The PDK used here is IHP SG13G2 with a modified .lib file: the timing, capacitance and power values were changed, while the .lef, .gds and wire RC files are unchanged. All results below are for the modified .lib, and differ from what the original PDK gives.

==> src/rtl/crossbar_scheduler.sv <==
// Crossbar scheduler for the 3-input / 3-output switch fabric.
// Parses the head byte of each input FIFO, arbitrates each output round-robin,
// pops the FIFOs and steers the output muxes for one packet at a time, and
// discards packets addressed to destination 0.
//
// Per-input FSM:
//   state | meaning
//   IDLE  | waiting for a header at the FIFO head
//   WAIT  | header parsed, requesting output dst
//   XFER  | granted; popping header + payload onto the output
//   DROP  | dest==0; popping header + payload without forwarding
module crossbar_scheduler #(
  parameter int LEN_W  = 6,
  parameter int DCNT_W = 8
) (
  input  logic              clk,
  input  logic              reset,
  input  logic [2:0]        fifo_empty,
  input  logic [LEN_W+1:0]  fifo_q1,
  input  logic [LEN_W+1:0]  fifo_q2,
  input  logic [LEN_W+1:0]  fifo_q3,
  output logic [2:0]        rdreq,
  output logic [1:0]        sel1,
  output logic [1:0]        sel2,
  output logic [1:0]        sel3,
  output logic [2:0]        out_valid,
  output logic [DCNT_W-1:0] drop_count
);

  typedef enum logic [1:0] {IDLE, WAIT, XFER, DROP} state_t;

  localparam logic [LEN_W:0] REM_ONE = {{LEN_W{1'b0}}, 1'b1};

  state_t           st   [3];
  logic [LEN_W:0]   rem  [3];
  logic [1:0]       dst  [3];
  logic [1:0]       sel  [3];
  logic [1:0]       ptr  [3];
  logic [LEN_W+1:0] hdr  [3];
  logic [2:0]       cand [3];
  logic [2:0]       pick [3];
  logic [2:0]       grant;
  logic [2:0]       xpop;
  logic [2:0]       last;
  logic [2:0]       rel;
  logic [2:0]       hdr_drop;
  logic [1:0]       drop_inc;
  logic [DCNT_W:0]  dsum;

  assign hdr[0] = fifo_q1;
  assign hdr[1] = fifo_q2;
  assign hdr[2] = fifo_q3;
  assign sel1   = sel[0];
  assign sel2   = sel[1];
  assign sel3   = sel[2];

  function automatic logic [1:0] inc3(input logic [1:0] v);
    return (v == 2'd2) ? 2'd0 : v + 2'd1;
  endfunction

  // Returns {found, index} of the first requester at or after pointer p.
  function automatic logic [2:0] rr_pick(input logic [1:0] p, input logic [2:0] c);
    logic [1:0] i;
    logic [2:0] r;
    r = 3'b000;
    i = p;
    for (int k = 0; k < 3; k++) begin
      if (!r[2] && c[i]) r = {1'b1, i};
      i = inc3(i);
    end
    return r;
  endfunction

  // Pops, output valids, releases, arbitration and drop detection for this cycle.
  always_comb begin
    rdreq     = '0;
    xpop      = '0;
    last      = '0;
    out_valid = '0;
    rel       = '0;
    grant     = '0;
    hdr_drop  = '0;
    drop_inc  = '0;
    for (int i = 0; i < 3; i++) begin
      rdreq[i]    = (st[i] == XFER || st[i] == DROP) && !fifo_empty[i];
      xpop[i]     = (st[i] == XFER) && !fifo_empty[i];
      last[i]     = xpop[i] && (rem[i] == REM_ONE);
      hdr_drop[i] = (st[i] == IDLE) && !fifo_empty[i] && (hdr[i][1:0] == 2'd0);
      drop_inc    = drop_inc + {1'b0, hdr_drop[i]};
    end
    for (int j = 0; j < 3; j++) begin
      cand[j] = '0;
      for (int i = 0; i < 3; i++) begin
        cand[j][i] = (sel[j] == 2'd0) && (st[i] == WAIT) && (dst[i] == 2'(j + 1));
        if (sel[j] == 2'(i + 1)) begin
          out_valid[j] = xpop[i];
          rel[j]       = last[i];
        end
      end
      pick[j] = rr_pick(ptr[j], cand[j]);
      if (pick[j][2]) grant[pick[j][1:0]] = 1'b1;
    end
    dsum = {1'b0, drop_count} + {{(DCNT_W-1){1'b0}}, drop_inc};
  end

  // Input FSMs, output grant/select registers, RR pointers and drop counter.
  always_ff @(posedge clk) begin
    if (!reset) begin
      for (int i = 0; i < 3; i++) begin
        st[i]  <= IDLE;
        rem[i] <= '0;
        dst[i] <= '0;
        sel[i] <= '0;
        ptr[i] <= '0;
      end
      drop_count <= '0;
    end else begin
      for (int i = 0; i < 3; i++) begin
        case (st[i])
          IDLE: if (!fifo_empty[i]) begin
            dst[i] <= hdr[i][1:0];
            rem[i] <= {1'b0, hdr[i][LEN_W+1:2]} + REM_ONE;
            st[i]  <= (hdr[i][1:0] == 2'd0) ? DROP : WAIT;
          end
          WAIT: if (grant[i]) st[i] <= XFER;
          XFER, DROP: if (!fifo_empty[i]) begin
            rem[i] <= rem[i] - REM_ONE;
            if (rem[i] == REM_ONE) st[i] <= IDLE;
          end
          default: st[i] <= IDLE;
        endcase
      end
      for (int j = 0; j < 3; j++) begin
        if (pick[j][2]) begin
          sel[j] <= pick[j][1:0] + 2'd1;
          ptr[j] <= inc3(pick[j][1:0]);
        end else if (rel[j]) begin
          sel[j] <= 2'd0;
        end
      end
      drop_count <= dsum[DCNT_W] ? '1 : dsum[DCNT_W-1:0];
    end
  end

endmodule

==> config.mk <==
export PLATFORM = ihp-sg13g2
export DESIGN_NAME = crossbar_scheduler
export DESIGN_NICKNAME = d
export VERILOG_FILES = /design/src/rtl/crossbar_scheduler.sv
export SDC_FILE = /design/constraint.sdc
export NUM_CORES = 1
export LEC_CHECK = 0
export BUFFER_PORTS_ARGS = -buffer_cell sg13g2_buf_1
export CAP_MARGIN = 20
export CORE_ASPECT_RATIO = 1.2
export CORE_MARGIN = 20
export CORE_UTILIZATION = 40
export DETAILED_ROUTE_END_ITERATION = 8
export LIB_FILES = /design/modified/sg13g2_stdcell_typ_1p20V_25C.lib
export PLACE_DENSITY_LB_ADDON = 0.08
export SLEW_MARGIN = 10
export SYNTH_ARGS = -nofsm -noshare
export SYNTH_HDL_FRONTEND = slang
export SYNTH_SLANG_ARGS = --single-unit
==> constraint.sdc <==
create_clock -name clk -period 2.8 [get_ports clk]
set_input_delay 0.28 -clock clk [delete_from_list [all_inputs] [get_ports clk]]
set_output_delay 0.28 -clock clk [all_outputs]
set_load 0.03 [all_outputs]
==> ihp-sg13g2_excerpts/config.mk <==
# Some lines of ihp-sg13g2/config.mk
# A value set with ?= is a default, which the design's own settings replace.
export DONT_USE_CELLS += \
sg13g2_lgcp_1 \
sg13g2_sighold \
sg13g2_slgcp_1 \
sg13g2_dfrbp_2
export IO_PLACER_V ?= Metal2
export IO_PLACER_H ?= Metal3
export CORE_MARGIN ?= 17.5
export PLACE_DENSITY ?= 0.65
export MIN_ROUTING_LAYER    ?= Metal2
export MAX_ROUTING_LAYER    ?= Metal5
==> ihp-sg13g2_excerpts/tech.lef <==
# Some lines of ihp-sg13g2/lef/sg13g2_tech.lef
LAYER Metal2
  TYPE ROUTING ;
  DIRECTION VERTICAL ;
  PITCH 0.48 ;
  WIDTH 0.20 ;
END Metal2
LAYER Metal3
  TYPE ROUTING ;
  DIRECTION HORIZONTAL ;
  PITCH 0.42 ;
  WIDTH 0.20 ;
END Metal3
LAYER Metal4
  TYPE ROUTING ;
  DIRECTION VERTICAL ;
  PITCH 0.48 ;
  WIDTH 0.20 ;
END Metal4
LAYER Metal5
  TYPE ROUTING ;
  DIRECTION HORIZONTAL ;
  PITCH 0.42 ;
  WIDTH 0.20 ;
END Metal5
# Some lines of ihp-sg13g2/lef/sg13g2_stdcell.lef
SITE CoreSite
  CLASS CORE ;
  SIZE 0.48 BY 3.78 ;
END CoreSite
==> ihp-sg13g2_excerpts/setRC.tcl <==
# Some lines of ihp-sg13g2/setRC.tcl
# kohm/um and pF/um, for estimates until the routed wires are extracted.
set_layer_rc -layer Metal2 -resistance 2.53519E-03 -capacitance 1.69121E-04
set_layer_rc -layer Metal3 -resistance 1.54329E-03 -capacitance 1.82832E-04
set_layer_rc -layer Metal4 -resistance 6.31424E-04 -capacitance 1.66454E-04
set_layer_rc -layer Metal5 -resistance 6.84051E-04 -capacitance 8.57431E-05
set_wire_rc -signal -resistance 2.07259E-03 -capacitance 1.73072E-04
set_wire_rc -clock -resistance 2.48603E-03 -capacitance 1.44812E-04
==> ihp-sg13g2_excerpts/modified/cells.lib <==
/* Modified .lib (not the original IHP SG13G2 values) */
/* An excerpt, not the whole library; the values are the modified ones that the flow read. It holds,
   for a selection of cell families, the type with the most total area after synthesis (run 1). It
   also covers part of the worst setup path after layout (run 1). Delay tables are given for some
   arcs of that path, cut to the rows and columns near its slews and loads. Further tables are
   examples, with their first few index points only. Everything else is left out. */
/* /design/modified/sg13g2_stdcell_typ_1p20V_25C.lib (modified) */
library (sg13g2_stdcell_typ_1p20V_25C) {
  delay_model : table_lookup;
  capacitive_load_unit (1,pf);
  leakage_power_unit : "1pW";
  time_unit : "1ns";
  voltage_unit : "1V";
  input_threshold_pct_fall : 50;
  input_threshold_pct_rise : 50;
  nom_voltage : 1.2;
  output_threshold_pct_fall : 50;
  output_threshold_pct_rise : 50;
  slew_lower_threshold_pct_fall : 20;
  slew_lower_threshold_pct_rise : 20;
  slew_upper_threshold_pct_fall : 80;
  slew_upper_threshold_pct_rise : 80;
  power_lut_template (POWER_7x7ds1) {
    variable_1 : input_transition_time;
    variable_2 : total_output_net_capacitance;
  }
  lu_table_template (TIMING_DELAY_7x7ds1) {
    variable_1 : input_net_transition;
    variable_2 : total_output_net_capacitance;
  }
  power_lut_template (passive_POWER_7x1ds1) {
    variable_1 : input_transition_time;
  }
  cell (sg13g2_a21oi_1) {
    area : 9.072;
    cell_leakage_power : 168.281;
    pin (Y) {
      direction : "output";
      function : "!((A1*A2)+B1)";
      max_capacitance : 0.3;
      timing () {
        related_pin : "A1";
        timing_sense : negative_unate;
        timing_type : combinational;
        cell_rise (TIMING_DELAY_7x7ds1) {
          index_1 ("0.0186, 0.0966, 0.174");
          index_2 ("0.001, 0.0234");
          values ( \
            "0.0426883, 0.16262", \
            "0.0661095, 0.192157", \
            "0.0789303, 0.216991" \
          );
        }
      }
      internal_power () {
        related_pin : "B1";
        rise_power (POWER_7x7ds1) {
          index_1 ("0.0186, 0.0966");
          index_2 ("0.001, 0.0234");
          values ( \
            "0.00308669, 0.00370255", \
            "0.00300488, 0.00336001" \
          );
        }
      }
    }
    pin (A1) {
      direction : "input";
      capacitance : 0.00274267;
      rise_capacitance : 0.00271719;
      fall_capacitance : 0.00276815;
    }
    pin (A2) {
      direction : "input";
      capacitance : 0.00277504;
      rise_capacitance : 0.0028172;
      fall_capacitance : 0.00273288;
    }
    pin (B1) {
      direction : "input";
      capacitance : 0.00261924;
      rise_capacitance : 0.00268341;
      fall_capacitance : 0.00255509;
    }
  }
  cell (sg13g2_and2_1) {
    area : 9.072;
    cell_leakage_power : 279.348;
    pin (X) {
      direction : "output";
      function : "(A*B)";
      max_capacitance : 0.3;
      timing () {
        related_pin : "A";
        timing_sense : positive_unate;
        timing_type : combinational;
        cell_rise (TIMING_DELAY_7x7ds1) {
          index_1 ("0.0186, 0.0966");
          index_2 ("0.001, 0.0234, 0.039");
          values ( \
            "0.0377896, 0.0769967, 0.101907", \
            "0.0561377, 0.0958996, 0.120767" \
          );
        }
      }
    }
    pin (A) {
      direction : "input";
      capacitance : 0.00203405;
      rise_capacitance : 0.0020355;
      fall_capacitance : 0.00203259;
    }
    pin (B) {
      direction : "input";
      capacitance : 0.0020289;
      rise_capacitance : 0.0020716;
      fall_capacitance : 0.00198619;
    }
  }
  cell (sg13g2_buf_1) {
    area : 7.2576;
    cell_leakage_power : 134.587;
    pin (X) {
      direction : "output";
      function : "A";
      max_capacitance : 0.3;
      timing () {
        related_pin : "A";
        timing_sense : positive_unate;
        timing_type : combinational;
        cell_rise (TIMING_DELAY_7x7ds1) {
          index_1 ("0.0186, 0.0966");
          index_2 ("0.001, 0.0234, 0.039");
          values ( \
            "0.0417488, 0.0968646, 0.133468", \
            "0.0696984, 0.125352, 0.162015" \
          );
        }
      }
    }
    pin (A) {
      direction : "input";
      capacitance : 0.00172018;
      rise_capacitance : 0.00174247;
      fall_capacitance : 0.00169788;
    }
  }
  cell (sg13g2_dfrbpq_1) {
    area : 48.9888;
    cell_leakage_power : 775.984;
    pin (Q) {
      direction : "output";
      function : "IQ";
      max_capacitance : 0.3;
      timing () {
        related_pin : "CLK";
        timing_sense : non_unate;
        timing_type : rising_edge;
        cell_rise (TIMING_DELAY_7x7ds1) {
          index_1 ("0.0186, 0.0966");
          index_2 ("0.001, 0.0234");
          values ( \
            "0.0828454, 0.117425", \
            "0.102758, 0.137642" \
          );
        }
      }
    }
    pin (CLK) {
      direction : "input";
      capacitance : 0.00227114;
      rise_capacitance : 0.00243487;
      fall_capacitance : 0.00208012;
      internal_power () {
        rise_power (passive_POWER_7x1ds1) {
          index_1 ("0.0186, 0.0966, 0.174");
          values ( \
            "0.0146922, 0.0141785, 0.0142136" \
          );
        }
      }
    }
    pin (D) {
      direction : "input";
      capacitance : 0.00116409;
      rise_capacitance : 0.00115581;
      fall_capacitance : 0.00117237;
    }
    pin (RESET_B) {
      direction : "input";
      capacitance : 0.00417106;
      rise_capacitance : 0.0041792;
      fall_capacitance : 0.00416427;
    }
    ff (IQ,IQN) {
      clear : "RESET_B'";
      clocked_on : "CLK";
      next_state : "D";
    }
  }
  cell (sg13g2_inv_1) {
    area : 5.4432;
    cell_leakage_power : 72.4537;
    pin (Y) {
      direction : "output";
      function : "!(A)";
      max_capacitance : 0.3;
      timing () {
        related_pin : "A";
        timing_sense : negative_unate;
        timing_type : combinational;
        cell_rise (TIMING_DELAY_7x7ds1) {
          index_1 ("0.0966, 0.174");
          index_2 ("0.0234, 0.039");
          values ( \
            "0.0942605, 0.127533", \
            "0.119162, 0.156315" \
          );
        }
      }
    }
    pin (A) {
      direction : "input";
      capacitance : 0.00232263;
      rise_capacitance : 0.00236455;
      fall_capacitance : 0.00228073;
    }
  }
  cell (sg13g2_mux2_1) {
    area : 18.144;
    cell_leakage_power : 229.095;
    pin (X) {
      direction : "output";
      function : "(!S*A0)+(S*A1)";
      max_capacitance : 0.3;
      timing () {
        related_pin : "A0";
        timing_sense : positive_unate;
        timing_type : combinational;
        cell_rise (TIMING_DELAY_7x7ds1) {
          index_1 ("0.0186, 0.0966, 0.174");
          index_2 ("0.001, 0.0234");
          values ( \
            "0.0552114, 0.104564", \
            "0.0800298, 0.129615", \
            "0.0969185, 0.147128" \
          );
        }
      }
    }
    pin (A0) {
      direction : "input";
      capacitance : 0.00225225;
      rise_capacitance : 0.00228664;
      fall_capacitance : 0.00221784;
    }
    pin (A1) {
      direction : "input";
      capacitance : 0.00233653;
      rise_capacitance : 0.00237079;
      fall_capacitance : 0.00230228;
    }
    pin (S) {
      direction : "input";
      capacitance : 0.00409075;
      rise_capacitance : 0.00412824;
      fall_capacitance : 0.00405326;
    }
  }
  cell (sg13g2_nand2_1) {
    area : 7.2576;
    cell_leakage_power : 149.492;
    pin (Y) {
      direction : "output";
      function : "!(A*B)";
      max_capacitance : 0.3;
      timing () {
        related_pin : "B";
        timing_sense : negative_unate;
        timing_type : combinational;
        cell_fall (TIMING_DELAY_7x7ds1) {
          index_1 ("0.0186, 0.0966, 0.174");
          index_2 ("0.001, 0.0234");
          values ( \
            "0.0347103, 0.126893", \
            "0.0590975, 0.163409", \
            "0.0732315, 0.194395" \
          );
        }
      }
    }
    pin (A) {
      direction : "input";
      capacitance : 0.0023376;
      rise_capacitance : 0.00237139;
      fall_capacitance : 0.00230382;
    }
    pin (B) {
      direction : "input";
      capacitance : 0.00241228;
      rise_capacitance : 0.00250778;
      fall_capacitance : 0.00231676;
    }
  }
  cell (sg13g2_nand2b_1) {
    area : 9.072;
    pin (Y) {
      direction : "output";
      function : "!(!A_N*B)";
      max_capacitance : 0.3;
      timing () {
        related_pin : "A_N";
        timing_sense : positive_unate;
        timing_type : combinational;
        cell_fall (TIMING_DELAY_7x7ds1) {
          index_1 ("0.0186, 0.0966");
          index_2 ("0.001, 0.0234");
          values ( \
            "0.0620238, 0.157099", \
            "0.0939095, 0.189572" \
          );
        }
      }
      timing () {
        related_pin : "B";
        timing_sense : negative_unate;
        timing_type : combinational;
        cell_fall (TIMING_DELAY_7x7ds1) {
          index_1 ("0.0966, 0.174");
          index_2 ("0.001, 0.0234, 0.039");
          values ( \
            "0.0605574, 0.166286, 0.230519", \
            "0.0746716, 0.196843, 0.264276" \
          );
        }
      }
    }
    pin (A_N) {
      direction : "input";
      capacitance : 0.00181617;
      rise_capacitance : 0.0018404;
      fall_capacitance : 0.00179193;
    }
    pin (B) {
      direction : "input";
      capacitance : 0.00245055;
      rise_capacitance : 0.00254641;
      fall_capacitance : 0.0023547;
    }
  }
  cell (sg13g2_nor2_1) {
    area : 7.2576;
    cell_leakage_power : 91.2159;
    pin (Y) {
      direction : "output";
      function : "!(A+B)";
      max_capacitance : 0.3;
      timing () {
        related_pin : "A";
        timing_sense : negative_unate;
        timing_type : combinational;
        cell_rise (TIMING_DELAY_7x7ds1) {
          index_1 ("0.0186, 0.0966, 0.174");
          index_2 ("0.001, 0.0234, 0.039");
          values ( \
            "0.0251687, 0.10375, 0.157618", \
            "0.0393664, 0.122424, 0.176473", \
            "0.0470808, 0.138718, 0.193456" \
          );
        }
      }
    }
    pin (A) {
      direction : "input";
      capacitance : 0.0022501;
      rise_capacitance : 0.00222901;
      fall_capacitance : 0.00227119;
    }
    pin (B) {
      direction : "input";
      capacitance : 0.0021601;
      rise_capacitance : 0.00221465;
      fall_capacitance : 0.00210555;
    }
  }
  cell (sg13g2_o21ai_1) {
    area : 9.072;
    cell_leakage_power : 126.64;
    pin (Y) {
      direction : "output";
      function : "!((A1+A2)*B1)";
      max_capacitance : 0.3;
      timing () {
        related_pin : "A2";
        timing_sense : negative_unate;
        timing_type : combinational;
        cell_rise (TIMING_DELAY_7x7ds1) {
          index_1 ("0.0966, 0.174, 0.3294");
          index_2 ("0.001, 0.0234");
          values ( \
            "0.0870184, 0.249472", \
            "0.107457, 0.283927", \
            "0.136943, 0.347977" \
          );
        }
      }
      internal_power () {
        related_pin : "B1";
        rise_power (POWER_7x7ds1) {
          index_1 ("0.0186, 0.0966");
          index_2 ("0.001, 0.0234, 0.039");
          values ( \
            "0.00312431, 0.00407176, 0.00405769", \
            "0.00284137, 0.00363633, 0.00370822" \
          );
        }
      }
    }
    pin (A1) {
      direction : "input";
      capacitance : 0.00246123;
      rise_capacitance : 0.00252885;
      fall_capacitance : 0.00239361;
    }
    pin (A2) {
      direction : "input";
      capacitance : 0.00243864;
      rise_capacitance : 0.0025751;
      fall_capacitance : 0.00230217;
    }
    pin (B1) {
      direction : "input";
      capacitance : 0.00234303;
      rise_capacitance : 0.00240872;
      fall_capacitance : 0.00227734;
    }
  }
  cell (sg13g2_or3_1) {
    area : 12.7008;
    cell_leakage_power : 201.173;
    pin (X) {
      direction : "output";
      function : "(A+B+C)";
      max_capacitance : 0.3;
      timing () {
        related_pin : "A";
        timing_sense : positive_unate;
        timing_type : combinational;
        cell_rise (TIMING_DELAY_7x7ds1) {
          index_1 ("0.0186, 0.0966, 0.174");
          index_2 ("0.001, 0.0234");
          values ( \
            "0.0522907, 0.10708", \
            "0.085408, 0.140516", \
            "0.107924, 0.163916" \
          );
        }
      }
    }
    pin (A) {
      direction : "input";
      capacitance : 0.00264611;
      rise_capacitance : 0.00265691;
      fall_capacitance : 0.00263533;
    }
    pin (B) {
      direction : "input";
      capacitance : 0.00257818;
      rise_capacitance : 0.00261567;
      fall_capacitance : 0.0025407;
    }
    pin (C) {
      direction : "input";
      capacitance : 0.00245114;
      rise_capacitance : 0.00254938;
      fall_capacitance : 0.00235292;
    }
  }
  cell (sg13g2_tiehi) {
    area : 7.2576;
    cell_leakage_power : 116.713;
    pin (L_HI) {
      direction : "output";
      function : "1";
    }
  }
  cell (sg13g2_xnor2_1) {
    area : 14.5152;
    cell_leakage_power : 257.092;
    pin (Y) {
      direction : "output";
      function : "!(A^B)";
      max_capacitance : 0.3;
      timing () {
        related_pin : "A";
        timing_sense : non_unate;
        timing_type : combinational;
        cell_rise (TIMING_DELAY_7x7ds1) {
          index_1 ("0.0186, 0.0966");
          index_2 ("0.001, 0.0234, 0.039");
          values ( \
            "0.0527642, 0.180823, 0.268057", \
            "0.0794797, 0.212026, 0.299613" \
          );
        }
      }
    }
    pin (A) {
      direction : "input";
      capacitance : 0.0047223;
      rise_capacitance : 0.00475018;
      fall_capacitance : 0.00469442;
    }
    pin (B) {
      direction : "input";
      capacitance : 0.00427418;
      rise_capacitance : 0.00429207;
      fall_capacitance : 0.00425629;
    }
  }
}
Results with the modified .lib:
# --- Cells and area after synthesis (run 1), for the excerpt's cell types ---
synth_cells_by_type:
  columns: ["cell_type", "n", "total_area_um2"]
  rows:
  - ["dfrbpq_1", 53, 2596.4]
  - ["a21oi_1", 53, 480.8]
  - ["o21ai_1", 48, 435.5]
  - ["nand2_1", 45, 326.6]
  - ["nor2_1", 45, 326.6]
  - ["buf_1", 37, 268.5]
  - ["inv_1", 30, 163.3]
  - ["nand2b_1", 18, 163.3]
  - ["xnor2_1", 10, 145.2]
  - ["and2_1", 12, 108.9]
  - ["or3_1", 8, 101.6]
  - ["mux2_1", 2, 36.3]
  - ["tiehi", 1, 7.3]
  - ["types not in the excerpt (19)", 167, 1873.7]
  - ["all cells", 529, 7033.9]

# --- Worst setup path after layout (run 1), arc by arc ---
# Extracted parasitics: loads include the wires, and delays are computed at the effective capacitance, not at the whole load.
layout_launch:
  path_kind: "input port to output port"
  port_arrival_ns: 0.2800
layout_path_arcs:
  columns: ["cell_type", "pins", "edge_in_out", "wire_delay_in_ns", "input_slew_ns", "load_pF", "cell_delay_ns", "out_arrival_ns"]
  rows:
  - ["buf_1", "A -> X", "fall -> fall", 0.0000, 0.0001, 0.0168, 0.0702, 0.3502]
  - ["nand2b_1", "A_N -> Y", "fall -> fall", 0.0001, 0.0503, 0.0232, 0.1691, 0.5194]
  - ["inv_1", "A -> Y", "fall -> rise", 0.0002, 0.1421, 0.0298, 0.1232, 0.6428]
  - ["nand2b_1", "B -> Y", "rise -> fall", 0.0002, 0.1044, 0.0191, 0.1483, 0.7914]
  - ["o21ai_1", "A2 -> Y", "fall -> rise", 0.0007, 0.1260, 0.0040, 0.1176, 0.9097]
  - ["nand2_1", "B -> Y", "rise -> fall", 0.0000, 0.0893, 0.0033, 0.0673, 0.9770]
  - ["o21ai_1", "B1 -> Y", "fall -> rise", 0.0000, 0.0375, 0.0027, 0.0380, 1.0150]
  - ["buf_1", "A -> X", "rise -> rise", 0.0000, 0.0732, 0.0322, 0.1373, 1.1522]
layout_capture:
  arrival_ns: 1.1527
  required_ns: 2.5200
  slack_ns: 1.3673

Results with the modified .lib:
==> metrics.csv, run 1 <==
metric;value;unit
result_of_the_run;finished, final reports clean;
final_nets;638;
pin_count;49;
grt_start_max_net_pins;9;
post_cts_setup_bufs;0;
core;16900;sq um
place_worst_setup_slack;1.33;ns
tritoncts;done;
postSynthRegisterBits;53;
drc_errors_left;0;
tapcell_cnt;0;
timing_worst_slew_pin_value;0.257;ns
buffer_cell_driving_the_clock_tree_root;buf_8;
drt_pass1_iterations;4;
p_switching;0.000359;W
detail-route-antenna-nets;0;
starting_density;41.7;%
slew-limit-headroom;89.8;%
clock_latency;0.14;ns
worst_setup_path_end_kind;output pin;
worst_clock_skew;0.00340;ns
routed_wire_length_per_instance;23.0;um
combPwrFrac;12.6;%
fmaxAchievable;698;MHz
timing.rr.start;st[2][0]$_SDFFE_PP0P_;
hold_viol;0;
cp-start-kind;input port;
setup_failing_eps_final;0;
antenna_cells;0;
die_x;161;um
floorplan.die.height;185;um
finalWeightedCongestion;0.507;
wl;14000;um
drtIter0Drc;121;
reg2reg_setup_slack;1.75;ns
grt_pass1_vias;3687;
critical_path_arrival;1.15;ns
timing.reg2reg.worst_path_depth;7;
worst_r2r_endpoint;drop_count[4]$_SDFF_PN0_;
hold_start;rem[0][6]$_SDFFCE_PN0P_;
syn_area_per_cell;13.3;sq um
grt_util_all_layers;6.61;%
total_leakage_power;1130;nW
timing_worst_setup_path_type;input port to output pin;
min_delay_path_depth;2;
timing.final.crit_share;51.2;%
clock_transition_at_the_registers_of_the_reported_paths;0.02;ns
pwr-share-seq;64.3;%
cts_inserted_buffers;9;
layout.filler_cells;1091;
place_inst;598;
layout.area.seq;2600;sq um
layout-drive-gt1-share;1.97;%
power.clock.fraction;23.0;%
p_int;0.00198;W
power.share.switching;15.3;%
synth_seq_area_share;36.9;%
hold_path_end;rem[0][6]$_SDFFCE_PN0P_;
num_vias;3640;
post_cts.resized_instances;0;
fin_ws;1.37;ns
synthesis.instances;529;
worst_hold_path_type;flip-flop to flip-flop;
rsz0062_at_grt;no;
finalMaxSlewViolations;0;
clock_tree.htree_level_count;3;
critical_path_required;2.52;ns
grt_pass1_wl;22900;um
dieArea;29800;sq um
max_cap_viol_count;0;
synth.yosys.warnings;1;
cts_sinks;53;
final_cells;610;
postCtsHoldBufs;0;
flow.area_growth_from_synthesis;9.18;%
utilization;45.6;%
hpwlAfterDp;11200;um
ys_types;32;
dominantRegCellSynth;dfrbpq_1;
final.setup.tns;0;ns
multi_input_comb_area;3840;sq um
portBuffers;48;
max-vdd-ir-drop;0.00288;V
period_needed;1.43;ns
critical_path_peak_fanout;8;
synth.cell_area;7030;sq um
vias_per_cell;5.97;
cellPowerDensity;305;nW/um^2
cts_buffer_depth;2;
rows;37;
gr_ovfl_total;0;
drv_fanout;0;
antenna_found_initial;0;
worst max-delay path by stage:
stage,startpoint,endpoint,slack (ns),cells after the start
after CTS,fifo_empty[0],out_valid[2],1.33,8
after global placement,fifo_empty[0],out_valid[2],1.37,8
after detailed placement,fifo_empty[0],out_valid[2],1.33,8
final,fifo_empty[0],out_valid[2],1.37,8
after global routing,fifo_empty[0],out_valid[2],1.20,8
after floorplan,fifo_empty[0],out_valid[0],1.53,8
cells in the mapped netlist (all sizes together) (10+ instances only):
cell type | instances | area [sq um]
a21oi | 53 | 481
a22oi | 14 | 152
and2 | 12 | 109
buf | 47 | 425
dfrbpq | 53 | 2600
inv | 30 | 163
nand2 | 45 | 327
nand2b | 18 | 163
nand3 | 22 | 200
nand3b | 12 | 152
nor2 | 45 | 327
nor2b | 11 | 99.8
nor3 | 31 | 296
nor4 | 12 | 131
o21ai | 48 | 435
or2 | 10 | 90.7
xnor2 | 10 | 145
cells by family after synthesis:
logic type | Yosys count | synth area share (%)
buffers and inverters | 77 | 8.36
AND/OR/NAND/NOR | 250 | 32.7
AO/OA/AOI/OAI | 127 | 17.5
XOR/XNOR | 19 | 3.92
other | 1 | 0.103
flip-flops | 53 | 36.9
multiplexers | 2 | 0.516
through the flow:
step	total power, W	instance area (sq um)	hold WS, ns
6_report	0.00234	7680	0.167
3_5_place_dp	0.00181	7450	0.168
3_3_place_gp	0.00181	7450	0.160
4_1_cts	0.00236	7680	0.174
2_1_floorplan	0.00175	7410	0.149
5_1_grt	0.00243	7680	0.186
sequential cells by signal, summed over array words and instances, names as in the netlist:
register    cells
dst             6
st              6
sel             6
ptr             6
rem            21
drop_count      8
critical path, cell delays in order:
cell,delay [ns]
buf_1,0.07
nand2b_1,0.17
inv_1,0.12
nand2b_1,0.15
o21ai_1,0.12
nand2_1,0.07
o21ai_1,0.04
buf_1,0.14
routing by layer:
| metal | global-route usage (%) | routed length, um |
|---|---|---|
| Metal2 | 16.7 | 7460 |
| Metal3 | 10.5 | 6370 |
| Metal4 | 0 | 213 |
| Metal5 | 0 | 0 |
power groups by stage:
stage,Sequential (W),Clock (W),Combinational [W]
floorplan,0.00150,0,0.000253
global placement,0.00152,0,0.000295
detailed placement,0.00152,0,0.000296
CTS,0.00151,0.000553,0.000297
global route,0.00151,0.000582,0.000335
finish,0.00151,0.000539,0.000296
cells in the final DEF, fill, tap and decap left out, drive strengths merged, types with 14 or more instances in the layout:
master,instances
nand2b,18
a21oi,53
o21ai,48
nand3,22
nor3,31
dfrbpq,53
tiehi,53
nor2,45
nand2,45
inv,33
a22oi,14
buf,73
final cells by class:
type,instances,area share [%]
multi-input combinational,398,50.0
sequential,53,33.8
timing repair buffer,64,6.05
tie,53,5.01
clock buffer,9,2.76
inverter,30,2.13
clock inverter,3,0.213
Note: power is estimated with default switching activity, not from simulation.
==> inputs of run 2 (changes only) <==
- clock period: 2.8 -> 1.2 ns (I/O delays scaled with it)
Results with the modified .lib:
==> run 2 against run 1 <==
  * Non-clock buffer count is 13 higher
  * Utilization is 0.56 points higher
  * Clock skew is 0.00083 ns lower
  * Register-to-register slack worse by 1.6 ns
  * Combinational power is 140% higher
  * Critical path type is now flip-flop to output pin
  * Largest cell class unchanged
==> metrics.csv, run 2 (synthesis results as in run 1) <==
metric;value;unit
cts_buffer_depth;2;
fmaxAchievable;940;MHz
registers.top_by_ff_count;rem;
finalWeightedCongestion;0.502;
largest_register_ffs;21;
post_cts_setup_bufs;0;
fin_ws;0.136;ns
antenna_found_initial;0;
vias_per_cell;6.01;
wl;14100;um
slew-limit-headroom;90.4;%
clock_tree.htree_level_count;3;
place_worst_setup_slack;0.140;ns
timing_worst_setup_path_type;flip-flop to output pin;
drc_errors_left;0;
final.setup.tns;0;ns
hold_path_end;dst[0][3]$_SDFFCE_PN0P_;
gr_ovfl_total;0;
reg2reg_setup_slack;0.20;ns
timing_worst_slew_pin_value;0.241;ns
clock_transition_at_the_registers_of_the_reported_paths;0.02;ns
routed_wire_length_per_instance;22.7;um
cellPowerDensity;705;nW/um^2
setup_failing_eps_final;0;
rsz0062_at_grt;no;
antenna_cells;0;
registers_with_the_most_flip_flops;rem (21), drop_count (8);
grt_util_all_layers;6.60;%
worst_setup_path_end_kind;output pin;
hold_start;fifo_q2[1];
timing.rr.start;st[0][0]$_SDFFCE_PP0P_;
rows;37;
flow.area_growth_from_synthesis;10.5;%
route.top_layer_used;Metal4;
hold_viol;0;
max-vdd-ir-drop;0.0121;V
total_leakage_power;1120;nW
cp-start-kind;flip-flop;
buffer_cell_driving_the_clock_tree_root;buf_8;
tritoncts;done;
timing.reg2reg.worst_path_depth;8;
worst_hold_path_type;input port to flip-flop;
detail-route-antenna-nets;0;
layout_common_cells;buf_1 (77), a21oi_1 (53), dfrbpq_1 (53), tiehi (53), o21ai_1 (48);
post_cts.resized_instances;0;
worst_clock_skew;0.00256;ns
portBuffers;48;
metal4_wirelength;190;um
hpwlAfterDp;11400;um
period_needed;1.06;ns
critical_path_arrival;0.94;ns
critical_path_required;1.08;ns
utilization;46.1;%
starting_density;41.7;%
drtIter0Drc;139;
core;16900;sq um
drv_fanout;0;
postCtsHoldBufs;0;
dieArea;29800;sq um
floorplan.die.height;185;um
critical_path_peak_fanout;7;
cts_inserted_buffers;9;
drt_pass1_iterations;4;
layout-drive-gt1-share;1.93;%
cts_sinks;53;
layout_commonest_cell;buf_1;
grt_pass1_wl;22900;um
timing.final.crit_share;88.7;%
tapcell_cnt;0;
min_delay_path_depth;3;
grt_start_max_net_pins;9;
worst_r2r_endpoint;drop_count[4]$_SDFF_PN0_;
die_x;161;um
num_vias;3745;
wl_metal2;7530;um
pin_count;49;
result_of_the_run;finished, final reports clean;
detailroute.wirelength.metal3;6420;um
startpoint;st[0][1]$_SDFFCE_PP0P_;
clock_latency;0.13;ns
layout.filler_cells;1086;
final_nets;651;
grt_pass1_vias;3693;
max_cap_viol_count;0;
finalMaxSlewViolations;0;
## run 2: critical path, cell delays in order (launching register included)
cell,delay [ns]
dfrbpq_1,0.09
buf_1,0.10
nand2b_1,0.08
inv_1,0.04
nand2b_1,0.13
o21ai_1,0.12
a21o_1,0.12
buf_1,0.12
## run 2: power by group
| group | internal, W | total, W | switching [W] |
|---|---|---|---|
| clock network | 0.000848 | 0.00126 | 0.000412 |
| logic | 0.000360 | 0.000714 | 0.000354 |
| registers | 0.00343 | 0.00351 | 0.0000795 |
## run 2: how the worst max path moves through the flow
stage | to | slack (ns) | depth (start not counted)
6_report | out_valid[1] | 0.14 | 7
5_1_grt | out_valid[1] | 0.008 | 7
2_1_floorplan | drop_count[4]$_SDFF_PN0_ | 0.25 | 9
3_5_place_dp | drop_count[4]$_SDFF_PN0_ | 0.14 | 9
3_3_place_gp | drop_count[4]$_SDFF_PN0_ | 0.21 | 9
4_1_cts | out_valid[1] | 0.10 | 7
## run 2: final cells by class
type	instances	area [sq um]	area share [%]
Clock inverter	3	16.3	0.210
Inverter	30	163	2.10
Sequential cell	53	2600	33.4
Multi-Input combinational cell	398	3840	49.4
Tie cell	53	385	4.95
Clock buffer	9	212	2.73
Timing Repair Buffer	77	559	7.19
## run 2: metal layers
layer   vias to the layer above  GRT usage, %
Metal1                     2001             -
Metal2                     1691          16.4
Metal3                       53          10.7
Metal4                        0             0
Metal5                        -             0
## run 2: per-stage QoR
step	hold slack (ns)	cells	power, W	instance area, sq um
2_1_floorplan	0.149	581	0.00409	7410
3_3_place_gp	0.162	611	0.00424	7550
3_5_place_dp	0.164	611	0.00425	7550
4_1_cts	0.115	623	0.00552	7770
5_1_grt	0.123	623	0.00568	7770
6_report	0.124	623	0.00548	7770
==> inputs of run 3 (changes only) <==
- ABC_AREA: not set -> 1
- GPL_ROUTABILITY_DRIVEN: not set -> 0
- clock period: 1.2 -> 1.1 ns (I/O delays scaled with it)
Results with the modified .lib:
==> run 3 against run 2 <==
  * Critical endpoint is now st[2][1]$_DFFE_PP_
  * Critical path depth up 11
  * First-iteration DRC count up 14%
  * Largest cell class unchanged
  * Die area up 5.4%
  * Sequential power up 31%
  * Register-to-register slack worse by 0.06 ns
  * Largest power group unchanged
  * Utilization down 0.075 points
  * Final area up 9.0%
  * Final cell count up 25%
  * Highest routed layer unchanged
==> metrics.csv, run 3 <==
metric;value;unit
tritoncts;done;
routed_wire_length_per_instance;19.1;um
cts_buffer_depth;2;
synth_xor_area_share;2.70;%
post_cts_setup_bufs;0;
final.setup.tns;0;ns
post_cts.resized_instances;0;
multi_input_comb_area;3820;sq um
synth.yosys.warnings;1;
hpwlAfterDp;12500;um
gr_layer_usage_metal2;17.0;%
slew-limit-headroom;89.2;%
min_delay_path_depth;3;
final_nets;809;
timing.final.crit_share;87.2;%
detail-route-antenna-nets;0;
timing.rr.start;dst[0][2]$_SDFFCE_PN0P_;
core;18400;sq um
rsz0062_at_grt;no;
total_leakage_power;1200;nW
layout.filler_cells;1207;
place_inst;769;
clock_transition_at_the_registers_of_the_reported_paths;0.03;ns
gr_ovfl_total;0;
worst_hold_path_type;input port to flip-flop;
wl;14900;um
flow.area_growth_from_synthesis;12.5;%
setup_failing_eps_final;0;
critical_path_peak_fanout;5;
grt_util_all_layers;6.57;%
antenna_cells;0;
finalHoldWorstSlack;0.0911;ns
registers.top_by_ff_count;rem;
largest_register_ffs;21;
worst_r2r_endpoint;st[2][1]$_DFFE_PP_;
drtIter0Drc;159;
finalMaxSlewViolations;0;
postCtsHoldBufs;0;
tapcell_cnt;0;
clock_latency;0.14;ns
dominant_combinational_cell_family_by_area_after_synthesis;simple AND/OR/NAND/NOR gates;
yosysMostFrequentCell;inv_1;
synth_compound_gate_area_share;10.5;%
worst_clock_skew;0.00308;ns
timing_worst_slew_pin_value;0.271;ns
max-vdd-ir-drop;0.00987;V
num_vias;4201;
yosys.area_share.simple;37.6;%
postSynthRegisterBits;53;
timing_worst_setup_path_type;flip-flop to flip-flop;
hold_path_end;dst[0][2]$_SDFFCE_PN0P_;
synth.mux.area_fraction;0;%
timing.reg2reg.worst_path_depth;18;
clock_tree.htree_level_count;3;
starting_density;40.9;%
grt_start_max_net_pins;9;
cp-start-kind;flip-flop;
ys_types;29;
synth_top_area_cell;dfrbpq_1;
critical_path_arrival;1.04;ns
dominantRegCellSynth;dfrbpq_1;
floorplan.die.height;190;um
die_x;165;um
dieArea;31500;sq um
synth_commonest_cells;inv_1 (177), nor2_1 (149), nor3_1 (85);
layout-drive-gt1-share;5.25;%
drc_errors_left;0;
buffer_cell_driving_the_clock_tree_root;buf_8;
drv_fanout;0;
synth_seq_area_share;34.5;%
fmaxAchievable;1040;MHz
period_needed;0.960;ns
result_of_the_run;finished, final reports clean;
use_metal4;0;%
synthTopCellsByArea;dfrbpq_1 (34%), nor2_1 (14%), inv_1 (13%), nor3_1 (10%), a22oi_1 (5.3%);
syn_area_per_cell;11.3;sq um
critical_path_required;1.18;ns
final_cells;781;
vias_per_cell;5.38;
grt_pass1_vias;4041;
layout_commonest_cell;inv_1;
worst_setup_path_end_kind;flip-flop;
drt_pass1_iterations;4;
metal3_usage;9.95;%
portBuffers;48;
reg2reg_setup_slack;0.14;ns
synthDominantCellAreaShare;34.5;%
rows;39;
layout_common_cells;inv_1 (180), nor2_1 (149), nor3_1 (85);
layout.area.seq;2600;sq um
antenna_found_initial;0;
synth.cell_area;7530;sq um
registers_with_the_most_flip_flops;rem (21), drop_count (8);
synthesis.instances;666;
max_cap_viol_count;0;
grt_busiest_layer;Metal2;
grt_pass1_wl;23900;um
pin_count;49;
utilization;46.1;%
cts_inserted_buffers;9;
hold_start;fifo_q2[0];
hold_viol;0;
cts_sinks;53;
cellPowerDensity;963;nW/um^2
-- run 3: changes by cell type after synthesis, moves of 10 or more --
cell      change
inv_1       +147
nor2_1      +104
nor3_1       +56
o21ai_1      -46
buf_1        -27
a21oi_1      -23
a22oi_1      +23
nand2_1      -22
nand2b_1     -18
nand3_1      -17
nand3b_1     -12
or2_1        -10
-- run 3: power by group --
group	switching, W	internal [W]
Sequential	0.000265	0.00435
Clock	0.000438	0.000923
Combinational	0.00123	0.000951
-- run 3: layout make-up --
type	count	area share [%]
multi-input combinational	420	45.1
sequential	53	30.6
inverter	179	11.5
timing repair buffer	64	5.48
tie	53	4.54
clock buffer	9	2.50
clock inverter	3	0.193
-- run 3: cell families (layout without fill, tap and decap cells) --
group                  after synthesis  after routing
buffers and inverters              192            255
XOR/XNOR                            14             14
AND/OR/NAND/NOR                    330            330
other                                1             53
AO/OA/AOI/OAI                       76             76
flip-flops                          53             53
-- run 3: stage by stage --
stage          setup WS (ns)  area (sq um)  power (W)
2_1_floorplan          0.260          7910    0.00627
3_3_place_gp           0.110          8250    0.00680
3_5_place_dp          0.0896          8250    0.00683
4_1_cts                0.131          8480    0.00822
5_1_grt               0.0178          8480    0.00862
6_report               0.140          8480    0.00816
-- run 3: metal layers --
layer   up-vias  share of wire, %  wire length (um)
Metal5        -                 0                 0
Metal4        0               2.6               391
Metal3       81                41              6130
Metal2     1829                56              8410
Metal1     2291                 -                 -
-- run 3: how the worst max path moves through the flow --
stage                          endpoint  slack, ns               startpoint  cells past startpoint
3_5_place_dp   drop_count[0]$_SDFF_PN0_       0.09            fifo_empty[0]                     13
2_1_floorplan        st[2][1]$_DFFE_PP_       0.26  sel[1][0]$_SDFFCE_PP0P_                     16
6_report             st[2][1]$_DFFE_PP_       0.14  dst[0][2]$_SDFFCE_PN0P_                     18
3_3_place_gp   drop_count[0]$_SDFF_PN0_       0.11            fifo_empty[0]                     13
5_1_grt              st[2][1]$_DFFE_PP_       0.02  dst[0][2]$_SDFFCE_PN0P_                     18
4_1_cts              st[2][1]$_DFFE_PP_       0.13  dst[0][2]$_SDFFCE_PN0P_                     18
-- run 3: worst max-delay path, cell delays in order (launching register included) --
cell,delay [ns]
dfrbpq_1,0.13
inv_1,0.03
nor2_1,0.06
nand2_1,0.10
nor3_1,0.07
nor3_1,0.03
inv_1,0.02
nor3_1,0.02
nor2_1,0.03
inv_1,0.02
nor2_1,0.03
inv_1,0.03
nor2_1,0.05
a21oi_1,0.10
nor2b_1,0.05
inv_1,0.03
nor3_1,0.05
inv_1,0.03
nand2_1,0.03
